<file path="config.mk">
export PLATFORM = ihp-sg13g2
export DESIGN_NAME = tot_data_assembler
export DESIGN_NICKNAME = d
export VERILOG_FILES = /design/src/rtl/tot_data_assembler.sv
export SDC_FILE = /design/constraint.sdc
export NUM_CORES = 1
export LEC_CHECK = 0
export ABC_AREA = 0
export BUFFER_PORTS_ARGS = -buffer_cell sg13g2_buf_2
export CAP_MARGIN = 20
export CORE_ASPECT_RATIO = 1.2
export CORE_MARGIN = 17
export CORE_UTILIZATION = 52
export CTS_CLUSTER_DIAMETER = 30
export DETAILED_ROUTE_END_ITERATION = 8
export MAX_ROUTING_LAYER = Metal4
export PLACE_DENSITY = 0.76
export SLEW_MARGIN = 20
export SYNTH_ARGS = -nofsm -noshare
export SYNTH_HDL_FRONTEND = slang
export SYNTH_SLANG_ARGS = --single-unit
export TNS_END_PERCENT = 50
</file>
<file path="constraint.sdc">
create_clock -name clk -period 1.4 [get_ports clk]
set_input_delay 0.14 -clock clk [delete_from_list [all_inputs] [get_ports clk]]
set_output_delay 0.14 -clock clk [all_outputs]
set_load 0.02 [all_outputs]
</file>
<file path="src/rtl/tot_data_assembler.sv">
// TOT data assembler: combines coarse period count and fine phase code into a
// 9-bit TOT word, queues {err, code} in a small FIFO and counts error samples.
module tot_data_assembler #(
  parameter int unsigned FIFO_DEPTH = 4,
  parameter int unsigned ERRCNT_W   = 8
) (
  input  logic                clk,
  input  logic                reset,
  input  logic                in_valid,
  output logic                in_ready,
  input  logic [4:0]          fine_bin,
  input  logic                fine_err,
  input  logic [3:0]          coarse,
  output logic                out_valid,
  input  logic                out_ready,
  output logic [8:0]          tot_code,
  output logic                tot_err,
  output logic [ERRCNT_W-1:0] err_count,
  input  logic                err_clr
);

  localparam int unsigned AW = (FIFO_DEPTH > 1) ? $clog2(FIFO_DEPTH) : 1;

  logic [9:0]          mem_q [FIFO_DEPTH];
  logic [AW:0]         wr_ptr_q, wr_ptr_d;
  logic [AW:0]         rd_ptr_q, rd_ptr_d;
  logic [AW:0]         occ;
  logic [ERRCNT_W-1:0] err_count_q, err_count_d;

  logic       push, pop, empty, full;
  logic       sample_err;
  logic [8:0] code_calc;
  logic [9:0] word_d;

  // Pointers carry one extra bit so occupancy == FIFO_DEPTH is distinguishable from empty.
  assign occ   = wr_ptr_q - rd_ptr_q;
  assign empty = (wr_ptr_q == rd_ptr_q);
  assign full  = (occ == (AW + 1)'(FIFO_DEPTH));

  // in_ready depends on registered pointers only, never on out_ready.
  assign in_ready  = ~full;
  assign out_valid = ~empty;
  assign push      = in_valid & in_ready & ~reset;
  assign pop       = out_valid & out_ready;

  assign sample_err = fine_err | (fine_bin > 5'd20);
  assign code_calc  = (9'(coarse) * 9'd21) + 9'(fine_bin);
  assign word_d     = sample_err ? {1'b1, 9'h1FF} : {1'b0, code_calc};

  always_comb begin
    wr_ptr_d    = wr_ptr_q;
    rd_ptr_d    = rd_ptr_q;
    err_count_d = err_count_q;
    if (push) wr_ptr_d = wr_ptr_q + 1'b1;
    if (pop)  rd_ptr_d = rd_ptr_q + 1'b1;
    if (err_clr) begin
      err_count_d = (push && sample_err) ? ERRCNT_W'(1) : '0;
    end else if (push && sample_err && (err_count_q != '1)) begin
      err_count_d = err_count_q + 1'b1;
    end
  end

  always_ff @(posedge clk) begin
    if (reset) begin
      wr_ptr_q    <= '0;
      rd_ptr_q    <= '0;
      err_count_q <= '0;
    end else begin
      wr_ptr_q    <= wr_ptr_d;
      rd_ptr_q    <= rd_ptr_d;
      err_count_q <= err_count_d;
    end
  end

  always_ff @(posedge clk) begin
    if (push) mem_q[wr_ptr_q[AW-1:0]] <= word_d;
  end

  // Storage is not reset, so the output word is forced to zero while empty.
  assign tot_code  = empty ? '0 : mem_q[rd_ptr_q[AW-1:0]][8:0];
  assign tot_err   = empty ? 1'b0 : mem_q[rd_ptr_q[AW-1:0]][9];
  assign err_count = err_count_q;

endmodule
</file>
==> flow_summary.toml, run 1 <==
[status]
status = "finished clean"

[sta]
finalSetupViolCount = 0
finalHoldViolations = 0
worst_slew_pin_slew_ns = 0.349
fanout_violations = 0
hold-worst-slack_ns = 0.0767
final_cycle_utilization_of_the_critical_path_pct = 92.3
timing.fmax_mhz = 774
worst_slack_ns = 0.108
timing.final.crit_period_ns = 1.29
clock_skew_ns = 0.00539
timing.final.max_slew_violations = 0
grt_setup_unrepaired = "yes"
maxSlewHeadroom_pct = 86.1

[clock_tree]
cts_max_path_buffers = 2
hold_buffers = 0
tritoncts.num_buffers = 9
clock_tree.root_cell = "sg13g2_buf_4"
h_tree_levels = 3
clock_sink_count = 56
clock_latency_late_sink_ns = 0.23
cts_tree = "done"
path_clk_slew_ns = 0.05

[routing]
totalWireLength_um = 11300
detail_route.vias_per_cell = 5.77
dr_total_vias = 3035
detailedRoute.firstIterationViolations = 192
drcViolationCount = 0
antenna_left = 0
routed_wire_length_per_instance_um = 21.5
drt-pass1-iter-count = 4

[setup_path]
worst_ep_arrival_time_ns = 1.41
cp_max_fo = 3
worstSetupEndpointType = "flop"
worst-endpoint-required_ns = 1.52
cpMostUsedCell = "sg13g2_xnor2_1"
ff2ff_setup_slack_ns = 0.11
cpMaxStageDelayCell = "sg13g2_nor4_2"
critical_path.startpoint_type = "flop"
critical_path.max_stage_delay_ns = 0.24
worstSetupPathType = "reg2reg"
crit_chain = "xnor2_1, nand3b_1, nand2_1, nor4_2, nor2b_1, xnor2_1, nor2_1"

[die]
chipWidth_um = 135
core_area_um2 = 11800
tapcell.inserted = 0
floorplan_row_count = 31
io_pins = 35
initial_utilization_pct = 54.1
design.die.area_um2 = 20900
floorplan.die.height_um = 155

[global_routing]
antenna_found_initial = 0
gr-usage-all-layers_pct = 10.6
grt_pass1_wl_um = 18500
grt_max_degree = 9
grt_pass1_vias = 3150
grt_overflow = 0

[placement]
buffers_added_on_ports = 34
place.detailed.instances = 511
placed_area_um2 = 7240
post-place-ws_ns = -0.0562
dp_hpwl_um = 8940
finalWeightedCongestion = 0.604

[pwr]
power.switching_mw = 1.02
p_leak_nw = 305
power_frac_clock_pct = 12.5
combinationalPowerShare_pct = 23.9
seqPwrFrac_pct = 63.6
power.ir.vdd_worst_mv = 3.45
power_density_nw_per_um2 = 602
switching_share_pct = 22.7
cell_internal_pwr_mw = 3.47

[synth]
yosys-top-cells-area = "sg13g2_dfrbpq_1 43%, sg13g2_o21ai_1 7.0%, sg13g2_nand2_1 6.2%"
combined_area_of_all_synthesized_cells_um2 = 6360
synth_commonest_cells = "56 x sg13g2_dfrbpq_1, 54 x sg13g2_nand2_1, 49 x sg13g2_o21ai_1, 41 x sg13g2_nor2_1, 19 x sg13g2_buf_2"
synth_top_area_cell = "sg13g2_dfrbpq_1"
synth.yosys.warnings = 1
ys_ff_latch = 56
fraction_of_post_synthesis_cell_area_in_the_top_cell_type_by_area_pct = 43.2
sequential_fraction_of_the_synthesis_area_pct = 43.2
synth.most_common_cell = "sg13g2_dfrbpq_1"
syn-instance-count = 398
synth_cell_type_count = 34
post_synth.cell_area_avg_um2 = 16.0
synth_flop_cell = "sg13g2_dfrbpq_1"

[finish]
layout.cells.non_filler = 526
final_layout_size_suffix_gt1_share_pct = 14.4
finish.net_count = 543
relative_area_change_from_synthesis_to_final_layout_pct = 17.3
final_design_area_no_fill_um2 = 7450
insertedDiodeCount = 0

[worst_hold_path]
min-delay-path-class = "in2reg"

[run]
cap_viol_max_count = 0
worst paths after layout:
kind                                                   to                      from  cells past startpoint
worst max-delay path            err_count[6]$_SDFFE_PP0P_  rd_ptr_q[2]$_SDFFE_PP0P_                      7
worst min-delay path             rd_ptr_q[2]$_SDFFE_PP0P_                     reset                      2
worst max register to register  err_count[6]$_SDFFE_PP0P_  rd_ptr_q[2]$_SDFFE_PP0P_                      7
worst min register to register      mem_q[0][1]$_DFFE_PP_     mem_q[0][1]$_DFFE_PP_                      2
placed cells by master, fill, tap and decap left out:
| cell type | synthesis | layout |
|---|---|---|
| sg13g2_nand2b_1 | 13 | 13 |
| sg13g2_nand3b_1 | 6 | 6 |
| sg13g2_a21oi_1 | 10 | 10 |
| sg13g2_or3_1 | 5 | 4 |
| sg13g2_nor4_2 | 1 | 2 |
| sg13g2_nor2_1 | 41 | 41 |
| sg13g2_buf_8 | 2 | 5 |
| sg13g2_buf_4 | 0 | 12 |
| sg13g2_and3_1 | 3 | 3 |
| sg13g2_and2_1 | 17 | 16 |
| sg13g2_a21o_1 | 4 | 4 |
| sg13g2_a21oi_2 | 2 | 2 |
| sg13g2_xor2_1 | 15 | 15 |
| sg13g2_buf_2 | 19 | 48 |
| sg13g2_nand4_1 | 4 | 4 |
| sg13g2_nand3_1 | 13 | 13 |
| sg13g2_dfrbpq_2 | 0 | 2 |
| sg13g2_dfrbpq_1 | 56 | 54 |
| sg13g2_tiehi | 1 | 56 |
| sg13g2_and2_2 | 0 | 1 |
| sg13g2_o21ai_1 | 49 | 49 |
| sg13g2_nand2_1 | 54 | 54 |
| sg13g2_a221oi_1 | 4 | 4 |
| sg13g2_nor3_2 | 2 | 2 |
| sg13g2_nor2b_1 | 5 | 5 |
| sg13g2_or3_2 | 0 | 1 |
| sg13g2_or2_1 | 4 | 4 |
| sg13g2_mux2_1 | 6 | 6 |
| sg13g2_xnor2_1 | 13 | 13 |
| sg13g2_and4_1 | 3 | 3 |
| sg13g2_inv_1 | 4 | 4 |
| sg13g2_a21o_2 | 1 | 1 |
| sg13g2_buf_1 | 12 | 42 |
| sg13g2_nor3_1 | 16 | 16 |
| sg13g2_a22oi_1 | 1 | 1 |
| sg13g2_mux4_1 | 10 | 10 |
metal layers:
layer | vias up | GRT usage [%] | routed length (um)
Metal1 | 1610 | - | -
Metal2 | 1348 | 19.6 | 6390
Metal3 | 77 | 11.5 | 4480
Metal4 | 0 | 0.508 | 442
Metal5 | - | - | 0
stage by stage:
stage	total power, mW	util, %	TNS, ns
after floorplan	3.62	-	-0.00139
final	4.49	63.4	0
after global routing	4.70	63.4	-0.0448
after detailed placement	3.95	61.6	-0.344
after global placement	3.90	61.6	-0.0168
after CTS	4.51	62.7	0
power groups by stage:
| stage | sequential (mW) | combinational, mW | clock, mW |
|---|---|---|---|
| after floorplan | 2.82 | 0.798 | 0 |
| after global routing | 2.88 | 1.19 | 0.630 |
| final | 2.85 | 1.07 | 0.561 |
| after CTS | 2.85 | 1.07 | 0.581 |
| after global placement | 2.87 | 1.03 | 0 |
| after detailed placement | 2.88 | 1.06 | 0 |
flip-flops by register name (all words and copies together), names as in the netlist, named ones only:
signal,count
err_count,8
mem_q,40
rd_ptr_q,3
wr_ptr_q,3
layout make-up:
type	instances	area, um2
repair buffers	98	902
fillers	612	4300
clock buffers	9	131
flip-flops and latches	56	2750
inverters	4	21.8
multi-input cells	303	3250
tie cells	56	406
cells by family after synthesis:
family,count (synthesis),share of synthesized area (%)
other cells,1,0.114
buf+inv,38,5.88
mux,16,7.71
simple gates,188,25.7
xor+xnor,28,6.39
flops,56,43.2
compound gates,71,11.0
worst max-delay path, delay by kind of cell, from the launching register on:
| kind | cells | cell delay, ns |
|---|---|---|
| flops | 1 | 0.21 |
| xor+xnor | 2 | 0.23 |
| simple gates | 5 | 0.73 |
what timing repair did:
action / in CTS / in global routing
hold endpoints to repair: 0 / 0
setup endpoints to repair: 0 / 42
resized for setup: 0 / 9
setup buffers: 0 / 6
(Power assumes the default switching activity.)
==> run 2: changes to the inputs <==
==> constraint.sdc (replaced) <==
create_clock -name clk -period 1.4 [get_ports clk]
set_input_delay 0.14 -clock clk [delete_from_list [all_inputs] [get_ports clk]]
set_output_delay 0.14 -clock clk [all_outputs]
set_load 0.1 [all_outputs]
==> flow_summary.toml, run 2 (synthesized netlist as in run 1, its figures left out) <==
[status]
status = "finished clean"

[global_routing]
antenna_found_initial = 0
grt_pass1_wl_um = 17900
grt_max_degree = 9
grt_overflow = 0
gr-usage-all-layers_pct = 10.3
grt_pass1_vias = 3023

[finish]
final_layout_size_suffix_gt1_share_pct = 14.4
final_util_pct = 65.1
finish.net_count = 558
largest_register_ffs = 40
layout.cells.non_filler = 541
layout_common_cells = "56 x sg13g2_tiehi, 56 x sg13g2_buf_1, 54 x sg13g2_dfrbpq_1, 53 x sg13g2_nand2_1, 49 x sg13g2_o21ai_1"
final_design_area_no_fill_um2 = 7650
insertedDiodeCount = 0
relative_area_change_from_synthesis_to_final_layout_pct = 20.4

[sta]
finalSetupViolCount = 0
grt_setup_unrepaired = "yes"
worst_slew_pin_slew_ns = 0.290
worst_slack_ns = 0.0994
clock_skew_ns = 0.00357
timing.final.max_slew_violations = 0
finalHoldViolations = 0
fanout_violations = 0
final_cycle_utilization_of_the_critical_path_pct = 92.9
timing.fmax_mhz = 769
timing.final.crit_period_ns = 1.30
maxSlewHeadroom_pct = 88.4

[routing]
dr_total_vias = 2989
totalWireLength_um = 11000
detail_route.vias_per_cell = 5.52
routed_wire_length_per_instance_um = 20.3
drt-pass1-iter-count = 4
drcViolationCount = 0
metal2_length_um = 6500
top_signal_layer_used = "Metal4"
detailedRoute.firstIterationViolations = 167
antenna_left = 0
routed-wl-metal4_um = 348
routed-wl-metal3_um = 4140

[die]
floorplan_row_count = 31
core_area_um2 = 11800
chipWidth_um = 135
floorplan.die.height_um = 155
design.die.area_um2 = 20900
tapcell.inserted = 0
initial_utilization_pct = 54.1
io_pins = 35

[clock_tree]
cts_max_path_buffers = 2
clock_sink_count = 56
tritoncts.num_buffers = 9
clock_tree.root_cell = "sg13g2_buf_4"
path_clk_slew_ns = 0.05
h_tree_levels = 3
cts_tree = "done"
hold_buffers = 0
clock_latency_late_sink_ns = 0.23

[setup_path]
worstSetupPathType = "reg2reg"
worstSetupEndpointType = "flop"
worst-endpoint-required_ns = 1.51
worst_ep_arrival_time_ns = 1.41
critical_path.startpoint_type = "flop"
cp_max_fo = 5

[worst_hold_path]
min-delay-path-class = "in2reg"

[pwr]
power_density_nw_per_um2 = 645
power.total_mw = 4.93
power.ir.vdd_worst_mv = 4.75
p_leak_nw = 299

[placement]
post-place-ws_ns = -0.0394
placed_area_um2 = 7330
place.detailed.instances = 520
finalWeightedCongestion = 0.586
buffers_added_on_ports = 34
dp_hpwl_um = 8800

[run]
cap_viol_max_count = 0
run 2: cell type report:
type / instances / area (um2)
inverter: 4 / 21.8
clock buffer: 9 / 131
tie: 56 / 406
fill: 599 / 4110
sequential: 56 / 2750
timing repair buffer: 113 / 1090
multi-input combinational: 303 / 3250
run 2: final timing paths:
path	start	endpoint	slack (ns)	cells past startpoint
worst max-delay path	rd_ptr_q[0]$_SDFFE_PP0P_	mem_q[3][7]$_DFFE_PP_	0.1	9
worst min-delay path	out_ready	flop	0.18	4
worst max register to register	rd_ptr_q[0]$_SDFFE_PP0P_	mem_q[3][7]$_DFFE_PP_	0.1	9
worst min register to register	mem_q[3][9]$_DFFE_PP_	mem_q[3][9]$_DFFE_PP_	0.29	2
run 2: per-stage QoR:
step                      TNS [ns]  hold slack (ns)
after floorplan             -21.06            0.262
after global routing      -0.00453            0.166
after CTS                  -0.0125            0.161
after global placement           0            0.271
final                            0            0.175
after detailed placement    -0.252            0.278
run 2: per-layer routing:
| layer | vias to the layer above | track usage, % |
|---|---|---|
| Metal5 | - | - |
| Metal4 | 0 | 0.177 |
| Metal3 | 52 | 10.4 |
| Metal2 | 1295 | 20.3 |
| Metal1 | 1642 | - |
run 2: where the power goes:
group / total [mW] / internal, mW / switching, mW
clock: 0.552 / 0.237 / 0.315
combinational: 1.53 / 0.604 / 0.928
sequential: 2.85 / 2.70 / 0.146
run 2: repair_timing:
| action | in CTS | in global routing |
|---|---|---|
| pin swaps | 1 | 4 |
| setup buffers | 2 | 10 |
| endpoints found under the setup margin | 15 | 43 |
| resized for setup | 4 | 15 |
run 2: worst max-delay path, stage by stage, from the launching register on:
cell	delay, ns
sg13g2_dfrbpq_1	0.24
sg13g2_xnor2_1	0.13
sg13g2_nand3b_1	0.15
sg13g2_and2_2	0.14
sg13g2_nand3_1	0.05
sg13g2_buf_4	0.10
sg13g2_buf_1	0.12
sg13g2_nor3_1	0.07
sg13g2_mux2_1	0.12
sg13g2_nor2_1	0.06
==> run 3: changes to the inputs <==
ABC_AREA = 1   (was 0)
PLACE_DENSITY = 0.77   (was 0.76)
==> flow_summary.toml, run 3 <==
[placement]
buffers_added_on_ports = 34
finalWeightedCongestion = 0.627
post-place-ws_ns = -0.0496
place.detailed.instances = 486
dp_hpwl_um = 7650

[die]
floorplan.die.height_um = 146
core_area_um2 = 10200
tapcell.inserted = 0
initial_utilization_pct = 53.6
design.die.area_um2 = 18700
floorplan_row_count = 29
chipWidth_um = 128
io_pins = 35

[synth]
synth_flop_cell = "sg13g2_dfrbpq_1"
yosys-top-cells-area = "sg13g2_dfrbpq_1 50%, sg13g2_nand2_1 7.3%, sg13g2_inv_1 6.1%"
fraction_of_post_synthesis_cell_area_in_the_top_cell_type_by_area_pct = 50.2
post_synth.cell_area_avg_um2 = 14.6
synth_top_area_cell = "sg13g2_dfrbpq_1"
synth.yosys.warnings = 1
ys_ff_latch = 56
synth.most_common_cell = "sg13g2_inv_1"
synth_cell_type_count = 26
combined_area_of_all_synthesized_cells_um2 = 5470
sequential_fraction_of_the_synthesis_area_pct = 50.2
synth_commonest_cells = "61 x sg13g2_inv_1, 56 x sg13g2_dfrbpq_1, 55 x sg13g2_nand2_1, 38 x sg13g2_nor2_1, 28 x sg13g2_a22oi_1"
syn-instance-count = 375

[global_routing]
grt_pass1_vias = 2685
grt_pass1_wl_um = 15800
grt_overflow = 0
antenna_found_initial = 0
grt_max_degree = 9
gr-usage-all-layers_pct = 10.4

[setup_path]
worstReg2RegStart = "rd_ptr_q[2]$_SDFFE_PP0P_"
worstSetupPathType = "reg2reg"
critical_path.startpoint_type = "flop"
worst_ep_arrival_time_ns = 1.46
worstSetupEndpointType = "flop"
cp_max_fo = 6
worst-endpoint-required_ns = 1.51
cp-startpoint = "rd_ptr_q[2]$_SDFFE_PP0P_"

[pwr]
power.ir.vdd_worst_mv = 2.48
p_leak_nw = 242
power_density_nw_per_um2 = 567
power.total_mw = 3.86

[sta]
finalSetupViolCount = 0
final_cycle_utilization_of_the_critical_path_pct = 96.4
timing.final.max_slew_violations = 0
worst_slew_pin_slew_ns = 0.340
timing.final.crit_period_ns = 1.35
grt_setup_unrepaired = "yes"
worst_slack_ns = 0.0502
finalHoldViolations = 0
clock_skew_ns = 0.00480
maxSlewHeadroom_pct = 86.4
fanout_violations = 0
tns_ns = 0
timing.fmax_mhz = 741

[clock_tree]
h_tree_levels = 3
cts_tree = "done"
tritoncts.num_buffers = 9
cts_max_path_buffers = 2
clock_sink_count = 56
hold_buffers = 0
clock_latency_late_sink_ns = 0.24
clock_tree.root_cell = "sg13g2_buf_4"
path_clk_slew_ns = 0.05

[routing]
antenna_left = 0
totalWireLength_um = 10000
routed_wire_length_per_instance_um = 19.3
drt-pass1-iter-count = 4
dr_total_vias = 2737
detail_route.vias_per_cell = 5.25
drcViolationCount = 0
detailedRoute.firstIterationViolations = 152

[finish]
final_layout_size_suffix_gt1_share_pct = 20.3
insertedDiodeCount = 0
finish.net_count = 531
layout.cells.non_filler = 521
layout_common_cells = "56 x sg13g2_tiehi, 55 x sg13g2_inv_1, 54 x sg13g2_nand2_1, 49 x sg13g2_dfrbpq_1, 46 x sg13g2_buf_1"
relative_area_change_from_synthesis_to_final_layout_pct = 24.7
final_common_cell = "sg13g2_tiehi"
largest_register_ffs = 40
final.fill_count = 544

[worst_hold_path]
startpoint_of_the_most_critical_hold_path = "err_clr"
min-delay-path-class = "in2reg"

[run]
cap_viol_max_count = 0

[status]
status = "finished clean"
[run 3: cell type report]
| type | instances | area [um2] | share of cell area, % |
|---|---|---|---|
| clock buffers | 16 | 181 | 2.66 |
| inverters | 70 | 423 | 6.20 |
| repair buffers | 81 | 758 | 11.1 |
| tie cells | 56 | 406 | 5.96 |
| multi-input cells | 242 | 2300 | 33.7 |
| flip-flops and latches | 56 | 2760 | 40.4 |
[run 3: where the power goes]
| part | total, mW | internal (mW) | switching (mW) |
|---|---|---|---|
| combinational | 0.833 | 0.281 | 0.552 |
| clock | 0.641 | 0.293 | 0.347 |
| sequential | 2.39 | 2.34 | 0.0499 |
| total | 3.86 | 2.91 | 0.949 |
[run 3: per-layer routing]
layer	GRT usage (%)	up-vias	routed length, um
Metal1	-	1485	-
Metal2	20.2	1192	5900
Metal3	10.8	60	3930
Metal4	0	0	219
Metal5	-	-	0
[run 3: worst paths after layout]
check | to | slack, ns | cells past startpoint
max reg2reg | mem_q[3][4]$_DFFE_PP_ | 0.05 | 10
min reg2reg | mem_q[0][1]$_DFFE_PP_ | 0.31 | 2
max | mem_q[3][4]$_DFFE_PP_ | 0.05 | 10
min | err_count[0]$_SDFFE_PP0P_ | 0.1 | 3
[run 3: logic make-up after synthesis]
| group | Yosys count | synth area share [%] |
|---|---|---|
| simple gates | 141 | 21.2 |
| compound gates | 84 | 15.5 |
| buf+inv | 76 | 8.13 |
| flops | 56 | 50.2 |
| xor+xnor | 12 | 3.19 |
| mux | 5 | 1.66 |
| other cells | 1 | 0.133 |
[run 3: critical path, stage by stage (launching register included)]
cell	delay (ns)
sg13g2_dfrbpq_2	0.20
sg13g2_xnor2_1	0.10
sg13g2_inv_2	0.05
sg13g2_nand3_1	0.06
sg13g2_nand3_1	0.21
sg13g2_nor2_2	0.13
sg13g2_inv_2	0.06
sg13g2_nor2_2	0.15
sg13g2_inv_4	0.05
sg13g2_nor2_2	0.13
sg13g2_a22oi_1	0.09
[run 3: repair_timing]
item / 4_1_cts / 5_1_grt
setup buffers: 0 / 19
pin swaps: 1 / 12
endpoints found under the setup margin: 11 / 51
gates resized for setup: 10 / 32
hold endpoints to repair: 0 / 0
cloned: 0 / 0
[run 3: stage by stage]
step	utilization [%]	cell area (um2)	hold slack, ns
2_1_floorplan	-	5880	0.193
3_3_place_gp	62.2	6340	0.284
3_5_place_dp	62.2	6340	0.288
4_1_cts	64.4	6570	0.0838
5_1_grt	66.8	6820	0.0729
6_report	66.8	6820	0.0956
